--- config.mk ---
export PLATFORM = asap7
export DESIGN_NAME = cond_exec_stage
export DESIGN_NICKNAME = d
export VERILOG_FILES = /design/src/rtl/cond_exec_stage.sv
export SDC_FILE = /design/constraint.sdc
export NUM_CORES = 1
export LEC_CHECK = 0
export BUFFER_PORTS_ARGS = -buffer_cell BUFx2_ASAP7_75t_R
export CAP_MARGIN = 20
export CORE_ASPECT_RATIO = 0.75
export CORE_MARGIN = 1.5
export CORE_UTILIZATION = 51
export CORNER = BC
export DETAILED_ROUTE_END_ITERATION = 7
export GPL_ROUTABILITY_DRIVEN = 0
export GPL_TIMING_DRIVEN = 1
export MAX_ROUTING_LAYER = M5
export PLACE_DENSITY = 0.8
export SYNTH_ARGS = -nofsm -noshare
export SYNTH_HDL_FRONTEND = slang
export SYNTH_SLANG_ARGS = --single-unit
--- constraint.sdc ---
# times in ps, capacitances in fF
create_clock -name clk -period 500 [get_ports clk]
set_input_delay 75 -clock clk [delete_from_list [all_inputs] [get_ports clk]]
set_output_delay 75 -clock clk [all_outputs]
set_load 2 [all_outputs]
--- src/rtl/cond_exec_stage.sv ---
// E-stage control register and conditional-execution unit: registers the decode
// control bundle, holds NZCV, and gates all side effects with the condition result.
module cond_exec_stage (
  input  logic       clk,
  input  logic       reset,
  input  logic       StallE,
  input  logic       FlushE,
  input  logic [3:0] CondD,
  input  logic [1:0] FlagWD,
  input  logic       PCSD,
  input  logic       RegWD,
  input  logic       MemWD,
  input  logic       BranchD,
  input  logic       MemtoRegD,
  input  logic       ALUSrcD,
  input  logic [1:0] ALUControlD,
  input  logic [3:0] ALUFlags,
  output logic       CondExE,
  output logic       PCSrcE,
  output logic       RegWriteE,
  output logic       MemWriteE,
  output logic       BranchTakenE,
  output logic       MemtoRegE,
  output logic       ALUSrcE,
  output logic [1:0] ALUControlE,
  output logic [3:0] FlagsE
);

  localparam logic [3:0] COND_EQ = 4'b0000;
  localparam logic [3:0] COND_NE = 4'b0001;
  localparam logic [3:0] COND_CS = 4'b0010;
  localparam logic [3:0] COND_CC = 4'b0011;
  localparam logic [3:0] COND_MI = 4'b0100;
  localparam logic [3:0] COND_PL = 4'b0101;
  localparam logic [3:0] COND_VS = 4'b0110;
  localparam logic [3:0] COND_VC = 4'b0111;
  localparam logic [3:0] COND_HI = 4'b1000;
  localparam logic [3:0] COND_LS = 4'b1001;
  localparam logic [3:0] COND_GE = 4'b1010;
  localparam logic [3:0] COND_LT = 4'b1011;
  localparam logic [3:0] COND_GT = 4'b1100;
  localparam logic [3:0] COND_LE = 4'b1101;
  localparam logic [3:0] COND_AL = 4'b1110;

  logic       valid_q, valid_d;
  logic [3:0] cond_q, cond_d;
  logic [1:0] flagw_q, flagw_d;
  logic       pcs_q, pcs_d;
  logic       regw_q, regw_d;
  logic       memw_q, memw_d;
  logic       branch_q, branch_d;
  logic       memtoreg_q, memtoreg_d;
  logic       alusrc_q, alusrc_d;
  logic [1:0] aluctrl_q, aluctrl_d;
  logic [3:0] flags_q, flags_d;

  logic n_f, z_f, c_f, v_f;
  logic cond_pass;

  assign {n_f, z_f, c_f, v_f} = flags_q;

  always_comb begin
    cond_pass = 1'b0;
    case (cond_q)
      COND_EQ: cond_pass = z_f;
      COND_NE: cond_pass = ~z_f;
      COND_CS: cond_pass = c_f;
      COND_CC: cond_pass = ~c_f;
      COND_MI: cond_pass = n_f;
      COND_PL: cond_pass = ~n_f;
      COND_VS: cond_pass = v_f;
      COND_VC: cond_pass = ~v_f;
      COND_HI: cond_pass = c_f & ~z_f;
      COND_LS: cond_pass = ~c_f | z_f;
      COND_GE: cond_pass = (n_f == v_f);
      COND_LT: cond_pass = (n_f != v_f);
      COND_GT: cond_pass = ~z_f & (n_f == v_f);
      COND_LE: cond_pass = z_f | (n_f != v_f);
      COND_AL: cond_pass = 1'b1;
      default: cond_pass = 1'b0;
    endcase
  end

  assign CondExE      = valid_q & cond_pass;
  assign PCSrcE       = pcs_q & CondExE;
  assign RegWriteE    = regw_q & CondExE;
  assign MemWriteE    = memw_q & CondExE;
  assign BranchTakenE = branch_q & CondExE;
  assign MemtoRegE    = memtoreg_q;
  assign ALUSrcE      = alusrc_q;
  assign ALUControlE  = aluctrl_q;
  assign FlagsE       = flags_q;

  always_comb begin
    valid_d    = valid_q;
    cond_d     = cond_q;
    flagw_d    = flagw_q;
    pcs_d      = pcs_q;
    regw_d     = regw_q;
    memw_d     = memw_q;
    branch_d   = branch_q;
    memtoreg_d = memtoreg_q;
    alusrc_d   = alusrc_q;
    aluctrl_d  = aluctrl_q;
    if (FlushE) begin
      valid_d    = 1'b0;
      cond_d     = 4'b0000;
      flagw_d    = 2'b00;
      pcs_d      = 1'b0;
      regw_d     = 1'b0;
      memw_d     = 1'b0;
      branch_d   = 1'b0;
      memtoreg_d = 1'b0;
      alusrc_d   = 1'b0;
      aluctrl_d  = 2'b00;
    end else if (!StallE) begin
      valid_d    = 1'b1;
      cond_d     = CondD;
      flagw_d    = FlagWD;
      pcs_d      = PCSD;
      regw_d     = RegWD;
      memw_d     = MemWD;
      branch_d   = BranchD;
      memtoreg_d = MemtoRegD;
      alusrc_d   = ALUSrcD;
      aluctrl_d  = ALUControlD;
    end
  end

  // A squashed or stalled instruction must not commit its flags yet.
  always_comb begin
    flags_d = flags_q;
    if (CondExE && !StallE && !FlushE) begin
      if (flagw_q[1]) flags_d[3:2] = ALUFlags[3:2];
      if (flagw_q[0]) flags_d[1:0] = ALUFlags[1:0];
    end
  end

  always_ff @(posedge clk or posedge reset) begin
    if (reset) begin
      valid_q    <= 1'b0;
      cond_q     <= 4'b0000;
      flagw_q    <= 2'b00;
      pcs_q      <= 1'b0;
      regw_q     <= 1'b0;
      memw_q     <= 1'b0;
      branch_q   <= 1'b0;
      memtoreg_q <= 1'b0;
      alusrc_q   <= 1'b0;
      aluctrl_q  <= 2'b00;
      flags_q    <= 4'b0000;
    end else begin
      valid_q    <= valid_d;
      cond_q     <= cond_d;
      flagw_q    <= flagw_d;
      pcs_q      <= pcs_d;
      regw_q     <= regw_d;
      memw_q     <= memw_d;
      branch_q   <= branch_d;
      memtoreg_q <= memtoreg_d;
      alusrc_q   <= alusrc_d;
      aluctrl_q  <= aluctrl_d;
      flags_q    <= flags_d;
    end
  end

endmodule

== After elaboration in Yosys (flattened, before gate mapping) ==
Index checks and enable logic that the tools add are counted.

* Flip-flop bits (word level): 19
* Input port bits: 22
* Output and inout port bits: 13
* Logic and storage cells: 70

* Eq/ne operators: 17
* Muxes and demuxes: 21
* Bitwise gates (word level): 13
* Reduce and logical (&&, ||, !) cells: 7

{| class="wikitable"
|+ Operators with widths
! cell !! number
|-
| $eq A4 B4 Y1 const B || 7
|-
| $eq A4 B3 Y1 const B || 4
|-
| $pmux W1 S15 || 1
|-
| $mux W1 || 14
|-
| $eq A4 B2 Y1 const B || 2
|-
| $mux W2 || 4
|-
| $mux W4 || 2
|-
| $and A1 B1 Y1 || 7
|-
| $eq A4 B1 Y1 const B || 1
|-
| $logic_not A4 Y1 || 1
|-
| $not A1 Y1 || 4
|-
| $reduce_and A2 Y1 || 2
|-
| $logic_and A1 B1 Y1 || 2
|-
| $logic_not A1 Y1 || 2
|-
| $ne A2 B1 Y1 const B || 1
|-
| $or A1 B1 Y1 || 2
|-
| $eq A1 B1 Y1 || 1
|-
| $ne A1 B1 Y1 || 1
|}

== Logic depth before layout (Yosys ltp) ==
Gate-level depths: netlist (run 1).

* Depth after elaboration: 7
* Depth in mapped cells: 6
* Mapped depth without buffers: 6

== Least setup slack after synthesis (run 1) ==
OpenSTA, ideal clock, no wires.

* Kind: flip-flop to output port
* From: reg cond_q[2]
* To: out BranchTakenE
* Arrival time: 190.7 ps
* Data required time: 425.0 ps
* Path slack: 234.3 ps
* Cell stages (with the launch flop): 7
* Buffers on the path: 0
* Cells stage by stage: DFFASRHQNx1 > NAND2x1 > OA21x2 > AOI211x1 > NOR2x1 > XNOR2x2 > NOR3x1

* Longest elaborated chain between the ends: 4
* Elaborated cells between the ends (all ways): 18
* Those cells by class: eq/ne (14); mux (1); bitwise (2); reduce/logical (1)

{| class="wikitable"
|+ Ends and longest elaborated chain
! item !! line !! text
|-
| from (decl) || 46 || <nowiki>logic [3:0] cond_q, cond_d;</nowiki>
|-
| from (signal assigned) || 154 || <nowiki>cond_q <= cond_d;</nowiki>
|-
| $eq A4 B4 Y1 (tied with other cells) || 64 || <nowiki>case (cond_q)</nowiki>
|-
| $pmux W1 S15 (*) || 64 ||
|-
| $and A1 B1 Y1 (*) || 84 || <nowiki>assign CondExE = valid_q & cond_pass;</nowiki>
|-
| $and A1 B1 Y1 (*) || 88 || <nowiki>assign BranchTakenE = branch_q & CondExE;</nowiki>
|-
| to (decl) || 22 || <nowiki>output logic BranchTakenE,</nowiki>
|}

Every way passes the cells marked *; elsewhere a longest branch is shown, timed or not.

== Worst setup path in the final report (run 1) ==
* From: reg cond_q[2]
* To: out RegWriteE

* Longest elaborated chain between the ends: 4
* Elaborated cells between the ends (all ways): 18
* Those cells by class: eq/ne (14); mux (1); bitwise (2); reduce/logical (1)

{| class="wikitable"
|+ Ends and longest elaborated chain
! item !! line !! text
|-
| $eq A4 B4 Y1 (tied with other cells) || 64 ||
|-
| $pmux W1 S15 (*) || 64 ||
|-
| $and A1 B1 Y1 (*) || 84 ||
|-
| $and A1 B1 Y1 (*) || 86 || <nowiki>assign RegWriteE = regw_q & CondExE;</nowiki>
|-
| to (decl) || 20 || <nowiki>output logic RegWriteE,</nowiki>
|}

Marked as above.

==> summary.md, run 1 <==
| Metric | Value |
|---|---|
| Required @ worst endpoint | between 400 and 500 ps |
| TritonCTS buffer count | 3 |
| Post-CTS Hold Buffers | 0 |
| Tcrit/Tclk final | 66.8% |
| Hold Crit Class | flop to flop |
| Leakage | a little under 0.01 uW |
| Gr usage total | under 10% |
| Yosys cell types | 20 |
| WL/cell | 1.64 um |
| Initial core utilization | 52.5% |
| M4 wire length | 23 um |
| CTS resizes | 0 |
| Minimum clock period | 334 ps |
| WL final | 334 um |
| Crit-path cells | NAND2x1 > OA21x2 > AOI211x1 > NOR2x1 > XNOR2x2 > NOR3x1 > BUFx2 |
| Initial DRC count | 35 |
| CP top delay family | flip-flops |
| Cell with the most instances after synthesis | NAND2x1 |
| Final instance area | approximately 21 um^2 |
| Finished Core Util | 65.4% |
| DP Cell Count | 200 |
| Relative slew slack | 54.2% |
| Worst path slowest cell | DFFASRHQNx1 |
| DR WL M3 | 169 um |
| CTS Root Cell | BUFx2 |
| Sequential area share after synthesis | 42.5% |
| Slowest stage delay, CP | 61 ps |
| CTS tree | built |
| Area grow syn2layout | 24.6% |
| Fin Setup TNS | 0 ps |
| Global-route wire length before repair | 555 um |
| ANT nets after route | 0 |
| TritonRoute pass-1 iters | 2 |
| Max_cap viols | 0 |
| Die X | 9.66 um |
| Largest net degree at the start of global routing | 23 |
| Die Ht | ~8 um |
| GR Overflow Total | 0 |
| Power Dens Cells | 6440 mW/mm^2 |
| TritonCTS Sinks | 19 |
| Top area cells in the synthesized netlist | DFFASRHQNx1 (43%), NAND2x1 (11%), AOI21x1 (9.6%) |
| H-tree depth | 1 |
| Final setup fails | 0 |
| Residual DRC | 0 |
| Synthesized area | approximately 17 um^2 |
| Final nets | approximately 190 |
| Worst slew pin tran | between 100 and 150 ps |
| M2 WL | 110 um |
| Via count | 1204 |
| Main flop type after synthesis | DFFASRHQNx1 |
| Final slew viol count | 0 |
| Port Buf Inserts | 34 |
| Top cell type's share of synthesized area | 42.5% |
| Final Hold Vio Count | 0 |
| CP Max Fanout | 9 |
| Core Area | 32.3 um^2 |
| Maximum clock rate | 2990 MHz |
| Die area | a little under 80 um^2 |
| Top Layer Used | M5 |
| Post-CTS Setup Repair Bufs | 0 |
| RSZ-0062 raised after global routing | no |
| Reg clk slew, reported paths | ~23 ps |
| Ys Warns | 1 |
| Layout Cells excl Fill | 204 |
| Data arrival, critical path | 259 ps |
| Critical path capture point type | output port |
| Commonest cells in the netlist | NAND2x1 (22), DFFASRHQNx1 (19), AOI21x1 (14), INVx1 (12), OR2x2 (10) |
| Peak VDD IR | 1.48 mV |
| Layout cell share with drive strength beyond 1 | 37.5% |
| Hpwl dp | 261 um |
| Startpoint types | flop |
| # rows | 18 |
| Later-pin clock latency in the skew report | 33 ps |
| Diode count | 0 |
| Via density | 5.90 |
| Worst setup path category | flop to output port |
| # IOs | 35 |
| Post-synthesis cell count | 118 |
| Avg Cell Area, Syn | 0.144 um^2 |
| Synth area leader | DFFASRHQNx1 |
| Max Root-Sink Buffers | 2 |
| Dpl cell area | 20.8 um^2 |
| Asr flop ratio synth | 100% |
| Worst path buffer plus inverter count | 1 |
| FF+latch count, synth | 19 |
| Vias in the first global route | between 1000 and 1500 |
| Max Clock Skew | 2.26 ps |
| Final hold slack | about 51 ps |
| Status | finished clean |
==> state kept, by name, summed over array words and instances (netlist names), 2 cells and up <==
signal	flops
FlagsE	4
cond_q	4
ALUControlE	2
flagw_q	2
==> layout make-up <==
type / count / area (um^2)
Fill cell: 174 / 11.2
Tie cell: 19 / 0.831
Clock buffer: 4 / 0.292
Inverter: 15 / 0.714
Timing Repair Buffer: 34 / 2.48
Multi-Input combinational cell: 77 / 8.54
Sequential cell: 19 / 7.20
Tap cell: 36 / 1.05
==> power by group <==
part / total [uW] / internal [uW] / switching [uW]
combinational: 53.5 / 24.5 / 29.0
clock: 28.1 / 10.7 / 17.4
sequential: 54.3 / 47.8 / 6.51
total: 136 / 82.9 / 52.9
==> worst min-delay path, delay by kind of cell (launching register included) <==
kind / cells / cell delay, ps
AO/OA/AOI/OAI: 1 / 6
flip-flops: 1 / 42
AND/OR/NAND/NOR: 1 / 17
==> cell families (layout without fill, tap and decap cells) <==
logic type	count (synthesis)	after routing	share of synthesized area, %
buffers and inverters	21	53	6.80
DFF	19	19	42.5
and+or+nand+nor	50	50	28.7
xor gates and xnor gates	2	2	1.98
AOI/OAI and AO/OA	25	25	19.8
other	1	19	0.258
==> stage by stage <==
stage | power (uW) | worst slack (ps)
2_1_floorplan | 96.1 | 234
3_3_place_gp | 108 | 212
3_5_place_dp | 109 | 206
4_1_cts | 137 | 165
5_1_grt | 141 | 155
6_report | 136 | 166
==> layer usage <==
layer / vias to the layer above / track usage, %
M7: - / -
M6: 0 / -
M5: 0 / 3.22
M4: 28 / 2.40
M3: 70 / 11.4
M2: 645 / 11.0
M1: 461 / -
==> cells in the final DEF (no fill, tap or decap) <==
cell type,instances
AOI211x1,1
AND3x2,1
OA21x2,2
OR3x1,6
OR4x1,2
AOI21x1,14
OA31x2,4
TIEHIx1,19
INVx2,2
OA211x2,4
NOR3x1,6
NAND2x1,22
BUFx2,38
DFFASRHQNx1,19
NOR2x1,3
XNOR2x2,1
XOR2x1,1
INVx3,1
OR2x2,10
INVx1,12
==> path summary, 6_finish.rpt <==
path	slack (ps)	cells past startpoint	to	from
max	166	7	RegWriteE	cond_q[2]
min	51	2	flagw_q[1]	flagw_q[1]
max reg2reg	273	6	FlagsE[1]	cond_q[2]
min reg2reg	51	2	flagw_q[1]	flagw_q[1]
max in group asynchronous	414	2	regw_q	reset
min in group asynchronous	66	2	MemtoRegE	reset
Power figures use the tool's default switching activity.
==> run 2, diff against run 1 <==
Settings changed: ABC_AREA from default to 1, PLACE_DENSITY 0.8 to 0.81.
Clock period 500 ps to 330 ps, I/O delays scaled along.
==> summary.md, run 2 <==
| Metric | Value |
|---|---|
| Relative slew slack | 63.5% (+9.3 points) |
| Layout cell share with drive strength beyond 1 | 31.7% (-5.8 points) |
| Via count | 1123 (-6.7%) |
| Via density | 5.59 (-5.3%) |
| Most frequent cells in the layout | BUFx2 (38), INVx1 (21), DFFASRHQNx1 (19), TIEHIx1 (19) |
| Critical path capture point type | output port |
| Crit-path cells | XOR2x1 > NAND2x2 > NAND2x2 > OAI21x1 > NOR2x2 > OAI21x1 > NOR2x1 > BUFx2 |
| Peak VDD IR | 2.21 mV (+49%) |
| Hpwl dp | 260 um (-0.38%) |
| Internal reg-to-reg setup slack | 110 ps (-163 ps) |
| Cell with the most instances after synthesis | INVx1 |
| Ys Warns | 1 (unchanged) |
| Synthesized area | 16.3 um^2 (-3.6%) |
| M4 wire length | 27 um (+17%) |
| Reg clk slew, reported paths | 23 ps (about the same) |
| Final Hold Vio Count | 0 (unchanged) |
| Post-CTS Setup Repair Bufs | 0 (unchanged) |
| Hold depth | 2 (unchanged) |
| Max_cap viols | 0 (unchanged) |
| Fin Setup TNS | 0 ps (unchanged) |
| Asr flop ratio synth | 100% (unchanged) |
| Dpl cell area | 20.4 um^2 (-1.8%) |
| Port Buf Inserts | 34 (unchanged) |
| FF+latch count, synth | 19 (unchanged) |
| Synth area leader | DFFASRHQNx1 |
| Commonest cells in the netlist | INVx1 (21), DFFASRHQNx1 (19), AO22x1 (14), NOR2x1 (14), AOI21x1 (10) |
| CTS resizes | 0 (unchanged) |
| Slowest stage delay, CP | 67 ps (+6 ps) |
| Hold Crit Class | input port to flop |
| Top cell type's share of synthesized area | 44.1% (+1.6 points) |
| Worst path slowest cell | DFFASRHQNx1 |
| Die X | 9.53 um (-1.3%) |
| Final slew viol count | 0 (unchanged) |
| Fin worst setup slack | 47.2 ps (-119 ps) |
| Vias in the first global route | 1170 (-3.5%) |
| Initial core utilization | 54.9% (+2.4 points) |
| Die area | 75.3 um^2 (-2.4%) |
| M2 WL | 116 um (+5.5%) |
| RSZ-0062 raised after global routing | no |
| Initial DRC count | 21 (-40%) |
| Leakage | 0.00897 uW (-7.0%) |
| Startpoint types | flop |
| Global-route wire length before repair | 501 um (-9.7%) |
| Tcrit/Tclk final | 85.7% |
| Diode count | 0 (unchanged) |
| Die Ht | 7.90 um (-1.1%) |
| Worst setup path category | flop to output port |
| Later-pin clock latency in the skew report | 33 ps (about the same) |
| Maximum clock rate | 3540 MHz |
| Area grow syn2layout | 27.0% |
| Yosys cell types | 18 (-10%) |
| Post-CTS Hold Buffers | 0 (unchanged) |
| WL final | 306 um (-8.4%) |
| Gr usage total | 6.94% (-0.51 points) |
| # rows | 17 (-1) |
| Largest net degree at the start of global routing | 20 (-13%) |
| Max Clock Skew | 1.98 ps (-0.276 ps) |
| # IOs | 35 (unchanged) |
| TritonCTS buffer count | 3 (unchanged) |
| Top area cells in the synthesized netlist | DFFASRHQNx1 (44%), AO22x1 (11%), NOR2x1 (7.5%) |
| Final setup fails | 0 (unchanged) |
| Final nets | 190 (-0.52%) |
| Setup crit end | RegWriteE |
| Power Dens Cells | 9000 mW/mm^2 (+40%) |
| Crit path launch | cond_q[1] |
| GR Overflow Total | 0 (unchanged) |
| TritonCTS Sinks | 19 (unchanged) |
| Core Area | 29.7 um^2 (-7.9%) |
| Worst r2r path cells | 11 (+5) |
| TritonRoute pass-1 iters | 2 (unchanged) |
| DR WL M3 | 137 um (-19%) |
| Most common cell after layout, fill and taps aside | BUFx2 |
| Worst R2R End | FlagsE[1] |
| ANT nets after route | 0 (unchanged) |
| Status | finished clean |
| Main flop type after synthesis | DFFASRHQNx1 |
| Avg Cell Area, Syn | 0.145 um^2 (+0.65%) |
| Final Power | 187 uW (+37%) |
| Sequential area share after synthesis | 44.1% (+1.6 points) |
| R2R Path Start | cond_q[1] |
| Max Root-Sink Buffers | 2 (unchanged) |
| CTS Root Cell | BUFx2 |
| Post-synthesis cell count | 113 (-4.2%) |
| H-tree depth | 1 (unchanged) |
| Data arrival, critical path | 233 ps (-26 ps) |
| Residual DRC | 0 (unchanged) |
| Dpl ws | 86.9 ps (-119 ps) |
| Final instance area | 20.7 um^2 (-1.8%) |
| Minimum clock period | 283 ps |
| WL/cell | 1.52 um (-7.0%) |
| CTS tree | built |
| Worst slew pin tran | 117 ps (-29.8 ps) |
| CP Max Fanout | 5 (-4) |
| Required @ worst endpoint | 281 ps (-144 ps) |
-- run 2: worst min-delay path by stage --
stage,from,end,slack (ps)
after floorplan,branch_q,branch_q,48
after global placement,ALUControlE[0],ALUControlE[0],46
after detailed placement,MemtoRegE,MemtoRegE,47
after CTS,CondD[1],cond_q[1],26
after global routing,CondD[1],cond_q[1],23
final,FlagWD[0],flagw_q[0],26
-- run 2: area by class of cell --
cell class / count / area [um^2]
clock buffers: 4 / 0.292
fillers: 166 / 9.01
inverters: 25 / 1.18
multi-input cells: 66 / 7.76
flip-flops and latches: 19 / 7.20
well taps: 34 / 0.991
tie cells: 19 / 0.831
repair buffers: 34 / 2.48
-- run 2: kinds of logic after synthesis --
logic type                synth area share, %
AOI/OAI and AO/OA                        21.8
xor gates and xnor gates                 2.05
buffers and inverters                    8.13
DFF                                      44.1
other                                   0.268
and+or+nand+nor                          23.7
-- run 2: per-stage QoR --
| stage | instances | hold slack [ps] | utilization [%] |
|---|---|---|---|
| global route | 201 | 23.0 | 69.7 |
| floorplan | 131 | 47.7 | - |
| detailed placement | 197 | 46.7 | 68.7 |
| global placement | 197 | 46.2 | 68.7 |
| finish | 201 | 26.4 | 69.7 |
| CTS | 201 | 26.2 | 69.7 |
-- run 2: power breakdown --
| group | internal, uW | switching, uW |
|---|---|---|
| registers | 67.2 | 8.24 |
| logic | 28.5 | 40.1 |
| clock network | 16.2 | 26.4 |
-- run 2: layer usage --
| metal | global-route usage [%] | vias up | part of all wire (%) |
|---|---|---|---|
| M3 | 10.1 | 79 | 45 |
| M4 | 1.81 | 23 | 8.8 |
| M1 | - | 443 | - |
| M2 | 11.5 | 578 | 38 |
| M7 | - | - | 0 |
| M6 | - | 0 | 0 |
| M5 | 2.71 | 0 | 8.2 |
-- run 2: critical path: cells and delay by family (launching register included) --
kind | cells | cell delay, ps
buf+inv | 1 | 17
flops | 1 | 67
xor+xnor | 1 | 28
compound gates | 2 | 40
simple gates | 4 | 47
